### src/rtl/padlock_keypad_if.sv
`default_nettype none
// ============================================================================
// Module   : padlock_keypad_if
// Purpose  : Signal bundle between the keypad front end and its environment:
//            raw key inputs, padlock lock feedback, and the code/strobe/status
//            outputs that feed the padlock comparator.
// Revision : 1.0 - initial release
// ============================================================================
interface padlock_keypad_if;
  logic [9:0] key_raw;
  logic       enter_raw;
  logic       lock_in;
  logic [9:0] but;
  logic       open;
  logic       lockout;
  logic [1:0] fail_count;

  // Environment side: drives raw keys and lock feedback, observes outputs
  modport master (
    output key_raw, enter_raw, lock_in,
    input  but, open, lockout, fail_count
  );

  // Keypad side
  modport slave (
    input  key_raw, enter_raw, lock_in,
    output but, open, lockout, fail_count
  );
endinterface
`default_nettype wire

### src/rtl/padlock_keypad.sv
`default_nettype none
// ============================================================================
// Module   : padlock_keypad
// Purpose  : Keypad front end for the padlock comparator. Synchronizes and
//            debounces 10 digit keys plus enter, toggles a latched code
//            vector, issues a one-cycle open strobe, counts failed submits
//            from the padlock's lock output and enforces a timed lockout.
//            A half-entered code is cleared after an inactivity timeout.
// Revision : 1.0 - initial release
// ============================================================================
module padlock_keypad #(
  parameter int DEBOUNCE_CYCLES = 4,
  parameter int TIMEOUT_CYCLES  = 1000,
  parameter int MAX_FAILS       = 3,
  parameter int LOCKOUT_CYCLES  = 5000
) (
  input  logic             clk,
  input  logic             reset,
  padlock_keypad_if.slave  bus
);

  localparam int NUM_IN = 11;
  localparam int DW     = $clog2(DEBOUNCE_CYCLES);
  localparam int TW     = $clog2(TIMEOUT_CYCLES);
  localparam int LW     = $clog2(LOCKOUT_CYCLES + 1);
  localparam int FW     = $clog2(MAX_FAILS + 1);

  typedef enum logic [2:0] {
    S_IDLE    = 3'd0,
    S_ENTRY   = 3'd1,
    S_SUBMIT  = 3'd2,
    S_CHECK   = 3'd3,
    S_LOCKOUT = 3'd4
  } state_t;

  // --------------------------------------------------------------------------
  // Input conditioning: bit 10 is enter, bits 9..0 are digit keys
  // --------------------------------------------------------------------------
  logic [NUM_IN-1:0] raw_all;
  logic [NUM_IN-1:0] sync1;
  logic [NUM_IN-1:0] sync2;
  logic [NUM_IN-1:0] deb;
  logic [NUM_IN-1:0] deb_d;
  logic [NUM_IN-1:0] press;

  assign raw_all = {bus.enter_raw, bus.key_raw};

  // Two-flop synchronizer for every raw input
  always_ff @(posedge clk) begin
    if (reset) begin
      sync1 <= '0;
      sync2 <= '0;
    end else begin
      sync1 <= raw_all;
      sync2 <= sync1;
    end
  end

  for (genvar i = 0; i < NUM_IN; i++) begin : g_deb
    logic          level;
    logic [DW-1:0] cnt;

    // Accept a new level only after DEBOUNCE_CYCLES disagreeing samples in a row
    always_ff @(posedge clk) begin
      if (reset) begin
        level <= 1'b0;
        cnt   <= '0;
      end else if (sync2[i] != level) begin
        if (cnt == DW'(DEBOUNCE_CYCLES - 1)) begin
          level <= sync2[i];
          cnt   <= '0;
        end else begin
          cnt <= cnt + DW'(1);
        end
      end else begin
        cnt <= '0;
      end
    end

    assign deb[i] = level;
  end

  // Delayed debounced levels for rising-edge detection
  always_ff @(posedge clk) begin
    if (reset) begin
      deb_d <= '0;
    end else begin
      deb_d <= deb;
    end
  end

  assign press = deb & ~deb_d;

  logic [9:0] key_press;
  logic       enter_press;

  assign key_press   = press[9:0];
  assign enter_press = press[10];

  // --------------------------------------------------------------------------
  // Control FSM
  // --------------------------------------------------------------------------
  state_t        state, state_n;
  logic [9:0]    but_q, but_n;
  logic [TW-1:0] timer, timer_n;
  logic [LW-1:0] lock_cnt, lock_cnt_n;
  logic [FW-1:0] fails, fails_n;
  logic          open_q, lockout_q;
  logic [1:0]    fail_count_q;
  logic [1:0]    fail_sat;

  // State, counters and registered outputs
  always_ff @(posedge clk) begin
    if (reset) begin
      state        <= S_IDLE;
      but_q        <= '0;
      timer        <= '0;
      lock_cnt     <= '0;
      fails        <= '0;
      open_q       <= 1'b0;
      lockout_q    <= 1'b0;
      fail_count_q <= '0;
    end else begin
      state        <= state_n;
      but_q        <= but_n;
      timer        <= timer_n;
      lock_cnt     <= lock_cnt_n;
      fails        <= fails_n;
      open_q       <= (state_n == S_SUBMIT);
      lockout_q    <= (state_n == S_LOCKOUT);
      fail_count_q <= fail_sat;
    end
  end

  // Next-state and next-value logic; presses are only honoured in IDLE/ENTRY
  always_comb begin
    state_n    = state;
    but_n      = but_q;
    timer_n    = timer;
    lock_cnt_n = lock_cnt;
    fails_n    = fails;

    case (state)
      S_IDLE: begin
        if (enter_press) begin
          but_n   = '0;
          state_n = S_SUBMIT;
        end else if (|key_press) begin
          but_n   = but_q ^ key_press;
          timer_n = '0;
          state_n = S_ENTRY;
        end
      end

      S_ENTRY: begin
        if (enter_press) begin
          // digits arriving together with enter are dropped
          state_n = S_SUBMIT;
        end else if (|key_press) begin
          but_n   = but_q ^ key_press;
          timer_n = '0;
        end else if (timer == TW'(TIMEOUT_CYCLES - 1)) begin
          but_n   = '0;
          timer_n = '0;
          state_n = S_IDLE;
        end else begin
          timer_n = timer + TW'(1);
        end
      end

      S_SUBMIT: begin
        state_n = S_CHECK;
      end

      S_CHECK: begin
        // lock_in now carries the padlock's verdict on the submitted code
        if (bus.lock_in) begin
          if (fails != FW'(MAX_FAILS)) begin
            fails_n = fails + FW'(1);
          end
        end else begin
          fails_n = '0;
        end
        but_n = '0;
        if (fails_n == FW'(MAX_FAILS)) begin
          lock_cnt_n = '0;
          state_n    = S_LOCKOUT;
        end else begin
          state_n = S_IDLE;
        end
      end

      S_LOCKOUT: begin
        but_n = '0;
        if (lock_cnt == LW'(LOCKOUT_CYCLES - 1)) begin
          lock_cnt_n = '0;
          fails_n    = '0;
          state_n    = S_IDLE;
        end else begin
          lock_cnt_n = lock_cnt + LW'(1);
        end
      end

      default: begin
        but_n   = '0;
        state_n = S_IDLE;
      end
    endcase

    fail_sat = (32'(fails_n) > 32'd3) ? 2'd3 : 2'(fails_n);
  end

  assign bus.but        = but_q;
  assign bus.open       = open_q;
  assign bus.lockout    = lockout_q;
  assign bus.fail_count = fail_count_q;

endmodule
`default_nettype wire

### src/flat_wrapper.sv
// flat-port wrapper written by rule: the top's interface ports become plain ports
module padlock_keypad_flat 
#(
  parameter int DEBOUNCE_CYCLES = 4,
  parameter int TIMEOUT_CYCLES  = 1000,
  parameter int MAX_FAILS       = 3,
  parameter int LOCKOUT_CYCLES  = 5000
)
  (clk, reset, bus_key_raw, bus_enter_raw, bus_lock_in, bus_but, bus_open, bus_lockout, bus_fail_count);
  padlock_keypad_if bus_i ();
  input  logic clk;
  input  logic reset;
  input wire logic [$bits(bus_i.key_raw)-1:0] bus_key_raw;
  input wire logic [$bits(bus_i.enter_raw)-1:0] bus_enter_raw;
  input wire logic [$bits(bus_i.lock_in)-1:0] bus_lock_in;
  output wire logic [$bits(bus_i.but)-1:0] bus_but;
  output wire logic [$bits(bus_i.open)-1:0] bus_open;
  output wire logic [$bits(bus_i.lockout)-1:0] bus_lockout;
  output wire logic [$bits(bus_i.fail_count)-1:0] bus_fail_count;
  assign bus_i.key_raw = bus_key_raw;
  assign bus_i.enter_raw = bus_enter_raw;
  assign bus_i.lock_in = bus_lock_in;
  assign bus_but = bus_i.but;
  assign bus_open = bus_i.open;
  assign bus_lockout = bus_i.lockout;
  assign bus_fail_count = bus_i.fail_count;
  padlock_keypad #(.DEBOUNCE_CYCLES(DEBOUNCE_CYCLES), .TIMEOUT_CYCLES(TIMEOUT_CYCLES), .MAX_FAILS(MAX_FAILS), .LOCKOUT_CYCLES(LOCKOUT_CYCLES)) u_core (.clk(clk), .reset(reset), .bus(bus_i));
endmodule
### config.mk
export PLATFORM = ihp-sg13g2
export DESIGN_NAME = padlock_keypad_flat
export DESIGN_NICKNAME = d
export VERILOG_FILES = /design/src/rtl/padlock_keypad_if.sv /design/src/rtl/padlock_keypad.sv /design/src/flat_wrapper.sv
export SDC_FILE = /design/constraint.sdc
export NUM_CORES = 1
export LEC_CHECK = 0
export ABC_CLOCK_PERIOD_IN_PS = 3600
export BUFFER_PORTS_ARGS = -buffer_cell sg13g2_buf_2
export CAP_MARGIN = 25
export CORE_ASPECT_RATIO = 1.1
export CORE_MARGIN = 20
export CORE_UTILIZATION = 60
export DETAILED_ROUTE_END_ITERATION = 12
export PLACE_DENSITY = 0.82
export REMOVE_ABC_BUFFERS = 1
export SYNTH_ARGS = -nofsm -noshare
export SYNTH_HDL_FRONTEND = slang
export SYNTH_SLANG_ARGS = --single-unit
export TNS_END_PERCENT = 50
### constraint.sdc
create_clock -name clk -period 3.6 [get_ports clk]
set_input_delay 0.54 -clock clk [delete_from_list [all_inputs] [get_ports clk]]
set_output_delay 0.54 -clock clk [all_outputs]
set_load 0.01 [all_outputs]
==> run_results.csv, run 1 <==
group,metric,value,unit
timing,setup-violations-final,0,
detailed_routing,ant_nets,0,
synth,synth_ff_type,"dfrbpq_1",
synth,synth_area_leader_cell,"dfrbpq_1",
floorplanning,start_util,63.1,%
detailed_routing,viasPerCell,5.60,
detailed_routing,drt_iter0_markers,165,
power_and_ir_drop,ir_worst_vdd,0.00262,V
synth,syn_area_per_cell,18.6,µm²
placed_design,port_buffers,27,
grt,globalRouteOverflowTotal,0,
synth,netlist.area_leader.share,58.5,%
clock_network,cts_buffers,17,
critical_path,worst-path-max-fanout,8,
critical_path,startpoint,"u_core.bus.lockout",
timing,finalSetupTns,0,ps
floorplanning,dieArea,0.0259,mm²
critical_path,worstSetupPathType,"flip-flop to flip-flop",
clock_network,clkSlewWorstSetupHoldPaths,40,ps
critical_path,crit_top_cell,"buf_1",
synth,ys_types,36,
status,status,"complete, but fails checks",
timing,period_minus_slack,1540,ps
synth,synthCells,473,
timing,finClkSkew,3.34,ps
timing,slew_violations,0,
critical_path,critPathLaunchType,"flip-flop",
grt,grt_max_degree,17,
placed_design,gp_congestion,0.482,
clock_network,clockBufferDepth,2,
clock_network,postCtsSetupBuffers,0,
detailed_routing,drc_errors,0,
placed_design,dp.cells,600,
critical_path,cp.required,3810,ps
floorplanning,core,0.0139,mm²
clock_network,cts.repair.resized,0,
layout,final_cell_count_no_fill,624,
critical_path,r2r-start,"u_core.bus.lockout",
detailed_routing,vias,3496,
floorplanning,die_y,167,µm
synth,synthTopCellsByArea,"dfrbpq_1 (59%), nor2b_1 (4.4%), a21oi_1 (3.8%)",
synth,synth_common_cells,"dfrbpq_1 (105), nor2b_1 (43), a21oi_1 (37), nor3_1 (37)",
grt,grt_pass1_vias,3446,
grt,antenna_found_initial,0,
power_and_ir_drop,power.total,2240,µW
timing,fin_crit_sh,42.7,%
layout,fin_nets,633,
critical_path,r2r-end,"u_core.bus.but[5]",
synth,yosysWarnings,1,
critical_path,reg2reg_depth,8,
clock_network,cts_root_buf,"buf_4",
critical_path,path_buf_inv,3,
status,violations,"max-fanout violations",
layout,diodes,0,
grt,grt_usage,6.60,%
clock_network,htree_levels,4,
clock_network,cts_tree,"built",
layout,final_layout_size_suffix_gt1_share,9.29,%
min_path,min_path_type,"flip-flop to flip-flop",
placed_design,hpwl,9350,µm
critical_path,end_kind,"flip-flop",
synth,syn_area,0.00879,mm²
power_and_ir_drop,leakage,0.288,µW
timing,drv_fanout,1,
power_and_ir_drop,p_per_area,222,mW/mm²
detailed_routing,dr.pass1.iters,4,
floorplanning,die_w,155,µm
critical_path,r2r_setup_slack,2060,ps
synth,synth.ff_latch_count,105,
timing,hold_ws,258,ps
layout,area_delta_synth_final,15.1,%
clock_network,insertion_delay,330,ps
grt,grt_pass1_wl,19900,µm
min_path,hold_end,"u_core.sync2[4]",
critical_path,crit_family,"buffers and inverters",
critical_path,critPathArrivalTime,1750,ps
synth,yosysMostFrequentCell,"dfrbpq_1",
synth,synth-seq-area-share,58.5,%
floorplanning,io_pins,28,
critical_path,slowest_delay,270,ps
flow_run,maxCapViolCount,0,
critical_path,crit_path_top_delay_cell,"nor3_1",
clock_network,cts_sinks,105,
timing,max_slew.worst_pin.slew,359,ps
min_path,worstHoldStart,"u_core.sync1[4]",
timing,fmax,0.651,GHz
min_path,holdPathStages,1,
clock_network,holdBufCountCts,0,
timing,worst_slew_margin_rel,85.7,%
timing,hold_viol,0,
critical_path,crit_chain,"buf_1 -> buf_1 -> nor2_2 -> nand3_1 -> o21ai_1 -> nor3_1 -> buf_1 -> nor3_1",
floorplanning,nWellTaps,0,
detailed_routing,wl,12200,µm
floorplanning,rows,32,
timing,rsz0062_at_grt,"no",
detailed_routing,wl_per_cell,19.6,µm
-- cells by family (layout without fill, tap and decap cells) --
family	count (synthesis)	count (layout)	share of synthesized area, %
other	1	105	0.0825
AO/OA/AOI/OAI	82	82	9.04
flip-flops	105	105	58.5
XOR/XNOR	33	33	5.45
AND/OR/NAND/NOR	214	214	23.2
buffers and inverters	38	85	3.76
-- report_power, final --
group | switching, µW | internal [µW] | total [µW]
clock network | 264 | 341 | 605
registers | 4.76 | 1590 | 1600
logic | 28.4 | 14.2 | 42.6
-- registers in the layout (all words and copies together), names as in the netlist --
signal and flops:
u_core.g_deb.cnt 22, u_core.lock_cnt 13, u_core.deb_d 11, u_core.g_deb.level 11
u_core.sync1 11, u_core.sync2 11, u_core.bus.but 10, u_core.timer 10
u_core.fails 2, u_core.state 2, u_core.bus.lockout 1, u_core.bus.open 1
-- cells in the final DEF (no fill, tap or decap), types with 2 or more instances in the layout --
cell	synthesis	layout
nand3_1	19	19
a221oi_1	8	8
nand2b_1	3	3
buf_2	8	27
or2_1	3	3
nor4_1	3	3
or3_1	3	3
buf_8	2	16
and3_1	3	3
tiehi	1	105
nor4_2	3	3
nor2b_2	4	4
dfrbpq_1	105	105
and2_1	6	6
nor3_1	37	37
nand4_1	11	11
buf_1	12	22
inv_1	12	19
nor2b_1	43	43
nand3b_1	8	8
a21oi_1	37	37
or4_1	3	3
nor2_2	2	2
nor2_1	20	20
xor2_1	10	10
and4_1	4	4
nand2_1	35	35
xnor2_1	23	23
o21ai_1	35	35
-- metrics by stage --
stage | util [%] | setup WS [ps] | instance area (µm²)
after global placement | 69.5 | 1930 | 9690
after detailed placement | 69.5 | 1840 | 9690
after CTS | 72.6 | 2100 | 10100
final | 72.6 | 2060 | 10100
after global routing | 72.6 | 1980 | 10100
after floorplan | - | 2300 | 9280
-- how the worst max path moves through the flow --
stage	end	slack [ps]	depth (start not counted)
2_1_floorplan	u_core.bus.but[0]	2300	5
3_3_place_gp	u_core.timer[3]	1930	7
3_5_place_dp	u_core.timer[6]	1840	7
4_1_cts	u_core.bus.but[5]	2100	8
5_1_grt	u_core.bus.but[0]	1980	8
6_report	u_core.bus.but[5]	2060	8
-- layout make-up --
cell class                      instances  area [µm²]
Sequential cell                       105        5140
Fill cell                             626        3820
Multi-Input combinational cell        329        3310
Tie cell                              105         762
Timing Repair Buffer                   49         405
Clock buffer                           17         392
Inverter                               12        65.3
Clock inverter                          7        38.1
-- metal layers --
metal	routed length, µm	part of all wire (%)	GRT usage (%)	vias up
Metal1	-	-	-	1909
Metal2	6680	55	17.6	1480
Metal3	4920	40	9.69	104
Metal4	595	4.9	0	3
Metal5	19	0.16	0	-
Note: power is estimated with default switching activity, not from simulation.
==> run 2, diff against run 1 <==
- ABC_CLOCK_PERIOD_IN_PS: 3600 -> 1600
- clock period: 3.6 -> 1.6 ns (I/O delays scaled with it)
==> run 2 against run 1 <==
Net effect:
- cell count grew 0.96%
- clock-buffer cell count is the same
- critical path depth shrank 2
- sequential share of layout area shrank 0.23 points
- the run still ends with max-fanout violations unresolved
- largest cell class unchanged
- largest power group unchanged
- sequential cell count is the same
==> run_results.csv, run 2 (synthesis gave the netlist of run 1 again) <==
group,metric,value,unit
status,status,"complete, but fails checks",
status,violations,"max-fanout violations",
detailed_routing,ant_nets,0,
timing,worst_slew_margin_rel,89.2,%
layout,design_area,0.0102,mm²
grt,globalRouteOverflowTotal,0,
timing,slew_violations,0,
grt,grt_pass1_wl,21300,µm
grt,grt_max_degree,17,
critical_path,cp.required,1780,ps
clock_network,cts_buffers,17,
grt,antenna_found_initial,0,
floorplanning,core,0.0139,mm²
grt,metal3_usage,9.91,%
min_path,min_path_type,"input pin to flip-flop",
floorplanning,start_util,63.1,%
layout,largest-register,"u_core.g_deb.cnt",
floorplanning,die_w,155,µm
detailed_routing,viasPerCell,5.67,
clock_network,cts.repair.resized,0,
layout,mostFrequentLayoutCells,"dfrbpq_1 (105), tiehi (105), nor2b_1 (43), a21oi_1 (37), nor3_1 (37)",
timing,fin_crit_sh,87.7,%
timing,finalSetupTns,0,ps
timing,drv_fanout,1,
clock_network,insertion_delay,340,ps
critical_path,crit_chain,"nor2b_1 -> or4_1 -> nor4_2 -> buf_1 -> o21ai_1 -> a221oi_1",
detailed_routing,wl_per_cell,20.2,µm
clock_network,clockBufferDepth,2,
placed_design,port_buffers,27,
floorplanning,dieArea,0.0259,mm²
floorplanning,die_y,167,µm
detailed_routing,wl,12700,µm
critical_path,slowest_delay,300,ps
timing,finClkSkew,5.50,ps
layout,n_fill_cell,636,
clock_network,cts_sinks,105,
timing,hold_viol,0,
placed_design,gp_congestion,0.480,
timing,period_minus_slack,1400,ps
layout,multi_input_area,0.00331,mm²
placed_design,hpwl,9730,µm
clock_network,cts_root_buf,"buf_4",
grt,busiest_layer,"Metal2",
critical_path,worst-path-max-fanout,5,
timing,rsz0062_at_grt,"no",
layout,largest_reg_flops,22,
floorplanning,nWellTaps,0,
grt,grtUsagemetal4,0.0696,%
critical_path,critPathLaunchType,"flip-flop",
critical_path,crit_family,"simple AND/OR/NAND/NOR gates",
layout,area_delta_synth_final,15.6,%
layout,seq_area,0.00514,mm²
floorplanning,io_pins,28,
layout,reg_top3,"u_core.g_deb.cnt (22), u_core.lock_cnt (13)",
floorplanning,rows,32,
timing,fmax,0.713,GHz
critical_path,end_kind,"flip-flop",
critical_path,crit_path_top_delay_cell,"or4_1",
layout,diodes,0,
clock_network,postCtsSetupBuffers,0,
clock_network,holdBufCountCts,0,
layout,fin_nets,639,
clock_network,cts_tree,"built",
detailed_routing,vias,3570,
power_and_ir_drop,p_per_area,499,mW/mm²
grt,grt_pass1_vias,3531,
layout,final_layout_size_suffix_gt1_share,9.37,%
clock_network,clkSlewWorstSetupHoldPaths,40,ps
timing,max_slew.worst_pin.slew,271,ps
detailed_routing,dr.pass1.iters,4,
timing,setup-violations-final,0,
critical_path,worstSetupPathType,"flip-flop to flip-flop",
grt,grtUsagemetal2,19.2,%
critical_path,path_buf_inv,1,
power_and_ir_drop,leakage,0.280,µW
critical_path,critPathArrivalTime,1580,ps
power_and_ir_drop,ir_worst_vdd,0.00916,V
detailed_routing,drc_errors,0,
flow_run,maxCapViolCount,0,
detailed_routing,drt_iter0_markers,219,
clock_network,htree_levels,4,
grt,grt_usage,7.03,%
placed_design,place_area,0.00973,mm²
## run 2: changes by cell type in the layout (fill, tap and decap cells not counted), sizes merged
cell and change:
buf +6
## run 2: per-layer routing
metal	vias up	routed length, µm
Metal5	-	0
Metal4	0	348
Metal3	88	4970
Metal2	1549	7410
Metal1	1933	-
## run 2: stage by stage
stage | hold slack, ps | worst slack, ps | total power (µW) | cells | utilization (%)
global placement | 248 | 318 | 3720 | 606 | 69.8
detailed placement | 248 | 215 | 3720 | 606 | 69.8
floorplan | 243 | 296 | 3680 | 551 | -
finish | 50.0 | 198 | 5070 | 630 | 72.9
CTS | 30.0 | 213 | 5100 | 630 | 72.9
global route | 14.2 | 104 | 5210 | 630 | 72.9
## run 2: layout make-up
type / count / share of cell area (%)
Multi-Input combinational cell: 329 / 32.6
Tie cell: 105 / 7.50
Inverter: 12 / 0.643
Clock buffer: 17 / 3.86
Clock inverter: 7 / 0.375
Sequential cell: 105 / 50.6
Timing Repair Buffer: 55 / 4.43
## run 2: final timing paths
| kind | startpoint | endpoint | slack (ps) | depth (start not counted) |
|---|---|---|---|---|
| min reg2reg | u_core.sync1[8] | u_core.sync2[8] | 260 | 1 |
| max reg2reg | u_core.g_deb[7].level | u_core.timer[6] | 200 | 6 |
| max | u_core.g_deb[7].level | u_core.timer[6] | 200 | 6 |
| min | bus_key_raw[6] | u_core.sync1[6] | 50 | 2 |
## run 2: worst register-to-register path, stage delays in order, from the launching register on
cell	delay, ps
dfrbpq_1	210
nor2b_1	100
or4_1	300
nor4_2	250
buf_1	160
o21ai_1	80
a221oi_1	160
## run 2: power by group
group / total (µW) / internal [µW] / switching [µW]
clock network: 1380 / 768 / 614
registers: 3590 / 3580 / 10.8
logic: 97.3 / 32.6 / 64.6
==> run 3, diff against run 2 <==
- CORE_MARGIN: 20 -> 25
==> run 3 against run 2 <==
Net effect:
- critical path depth is the same
- first-iteration DRC count fell by 7.3%
- critical path type unchanged
- sequential cell count did not move
- clock power about the same
- register-to-register slack worse by 50 ps
- highest routed layer is now Metal5
- utilization fell by 2.0 points
- maximum frequency decreased by 3.2%
- die area is 13% higher
- the run still ends with max-fanout violations unresolved
- hold slack about the same
- total power barely moved
- largest cell class unchanged
==> run_results.csv, run 3 (synthesis gave the netlist of run 1 again) <==
group,metric,value,unit
grt,antenna_found_initial,0,
layout,final_layout_size_suffix_gt1_share,9.55,%
grt,globalRouteOverflowTotal,0,
status,status,"complete, but fails checks",
detailed_routing,wl,12800,µm
grt,grt_usage,6.29,%
timing,max_slew.worst_pin.slew,277,ps
clock_network,postCtsSetupBuffers,0,
timing,hold_ws,50.4,ps
clock_network,cts_buffers,17,
power_and_ir_drop,leakage,0.302,µW
placed_design,gp_congestion,0.484,
layout,final_cell_count_no_fill,628,
timing,setup-violations-final,0,
power_and_ir_drop,ir_worst_vdd,0.00808,V
floorplanning,die_w,165,µm
clock_network,clkSlewWorstSetupHoldPaths,40,ps
critical_path,worst-path-max-fanout,7,
grt,grt_pass1_vias,3547,
critical_path,crit_chain,"nor2b_2 -> or4_1 -> nor4_2 -> buf_2 -> o21ai_1 -> a221oi_1",
grt,grtUsagemetal2,16.8,%
clock_network,htree_levels,4,
floorplanning,rows,33,
clock_network,holdBufCountCts,0,
critical_path,critPathLaunchType,"flip-flop",
clock_network,cts_sinks,105,
placed_design,hpwl,10100,µm
floorplanning,start_util,61.4,%
critical_path,slowest_delay,300,ps
layout,n_fill_cell,673,
layout,seq_area,0.00514,mm²
timing,fin_crit_sh,90.5,%
status,violations,"max-fanout violations",
layout,mostFrequentLayoutCells,"dfrbpq_1 (105), tiehi (105), nor2b_1 (43), a21oi_1 (37), nor3_1 (37)",
detailed_routing,ant_nets,0,
power_and_ir_drop,power.total,5070,µW
clock_network,cts.repair.resized,0,
layout,largest-register,"u_core.g_deb.cnt",
critical_path,worstSetupPathType,"flip-flop to flip-flop",
grt,grtUsagemetal4,0.292,%
critical_path,r2r_setup_slack,150,ps
clock_network,clockBufferDepth,2,
detailed_routing,vias,3583,
layout,area_delta_synth_final,15.4,%
layout,largest_reg_flops,22,
critical_path,cp.required,1790,ps
timing,period_minus_slack,1450,ps
flow_run,maxCapViolCount,0,
grt,busiest_layer,"Metal2",
timing,finalSetupTns,0,ps
layout,multi_input_area,0.00331,mm²
grt,grt_pass1_wl,21200,µm
critical_path,end_kind,"flip-flop",
clock_network,insertion_delay,340,ps
detailed_routing,drt_iter0_markers,203,
timing,slew_violations,0,
critical_path,critPathArrivalTime,1640,ps
detailed_routing,drc_errors,0,
grt,metal3_usage,8.95,%
placed_design,dp.cells,604,
floorplanning,io_pins,28,
detailed_routing,wl_per_cell,20.3,µm
layout,diodes,0,
timing,fmax,0.690,GHz
floorplanning,dieArea,0.0293,mm²
power_and_ir_drop,p_per_area,499,mW/mm²
floorplanning,nWellTaps,0,
layout,fin_nets,637,
detailed_routing,viasPerCell,5.71,
layout,reg_top3,"u_core.g_deb.cnt (22), u_core.lock_cnt (13)",
timing,hold_viol,0,
floorplanning,core,0.0143,mm²
placed_design,port_buffers,27,
clock_network,cts_root_buf,"buf_4",
min_path,min_path_type,"input pin to flip-flop",
timing,drv_fanout,1,
timing,finClkSkew,4.78,ps
clock_network,cts_tree,"built",
timing,worst_slew_margin_rel,89.0,%
grt,grt_max_degree,17,
detailed_routing,dr.pass1.iters,4,
floorplanning,die_y,177,µm
critical_path,crit_path_top_delay_cell,"nor4_2",
timing,rsz0062_at_grt,"no",
[run 3: metal layers]
layer / part of all wire [%] / wire length, µm / vias to the layer above
Metal4: 4.6 / 591 / 3
Metal1: - / - / 1922
Metal5: 0.11 / 14 / -
Metal2: 57 / 7260 / 1542
Metal3: 38 / 4910 / 116
[run 3: final cells by class]
cell class	instances	area share, %
Sequential cell	105	50.7
Timing Repair Buffer	53	4.31
Inverter	12	0.644
Tie cell	105	7.51
Clock buffer	17	3.86
Multi-Input combinational cell	329	32.6
Clock inverter	7	0.375
[run 3: per-stage QoR]
| stage | utilization [%] | setup WS (ps) | instance area [µm²] |
|---|---|---|---|
| final | 70.9 | 152 | 10100 |
| after global routing | 70.9 | 44.0 | 10100 |
| after CTS | 70.9 | 185 | 10100 |
| after detailed placement | 67.9 | 214 | 9720 |
| after global placement | 67.9 | 275 | 9720 |
| after floorplan | - | 296 | 9280 |
[run 3: path summary, 6_finish.rpt]
kind	to	depth (start not counted)	start
setup / recovery	u_core.timer[3]	6	u_core.g_deb[6].level
hold / removal	u_core.sync1[9]	2	bus_key_raw[9]
setup reg to reg	u_core.timer[3]	6	u_core.g_deb[6].level
hold reg to reg	u_core.sync2[1]	1	u_core.sync1[1]
[run 3: critical path, delay by kind of cell (launching register included)]
| family | cells | cell delay (ps) |
|---|---|---|
| AO/OA/AOI/OAI | 2 | 220 |
| buffers and inverters | 1 | 190 |
| flip-flops | 1 | 210 |
| AND/OR/NAND/NOR | 3 | 680 |
[run 3: power by group]
part / internal [µW] / switching (µW)
clock: 768 / 609
sequential: 3580 / 11.3
combinational: 32.6 / 64.6
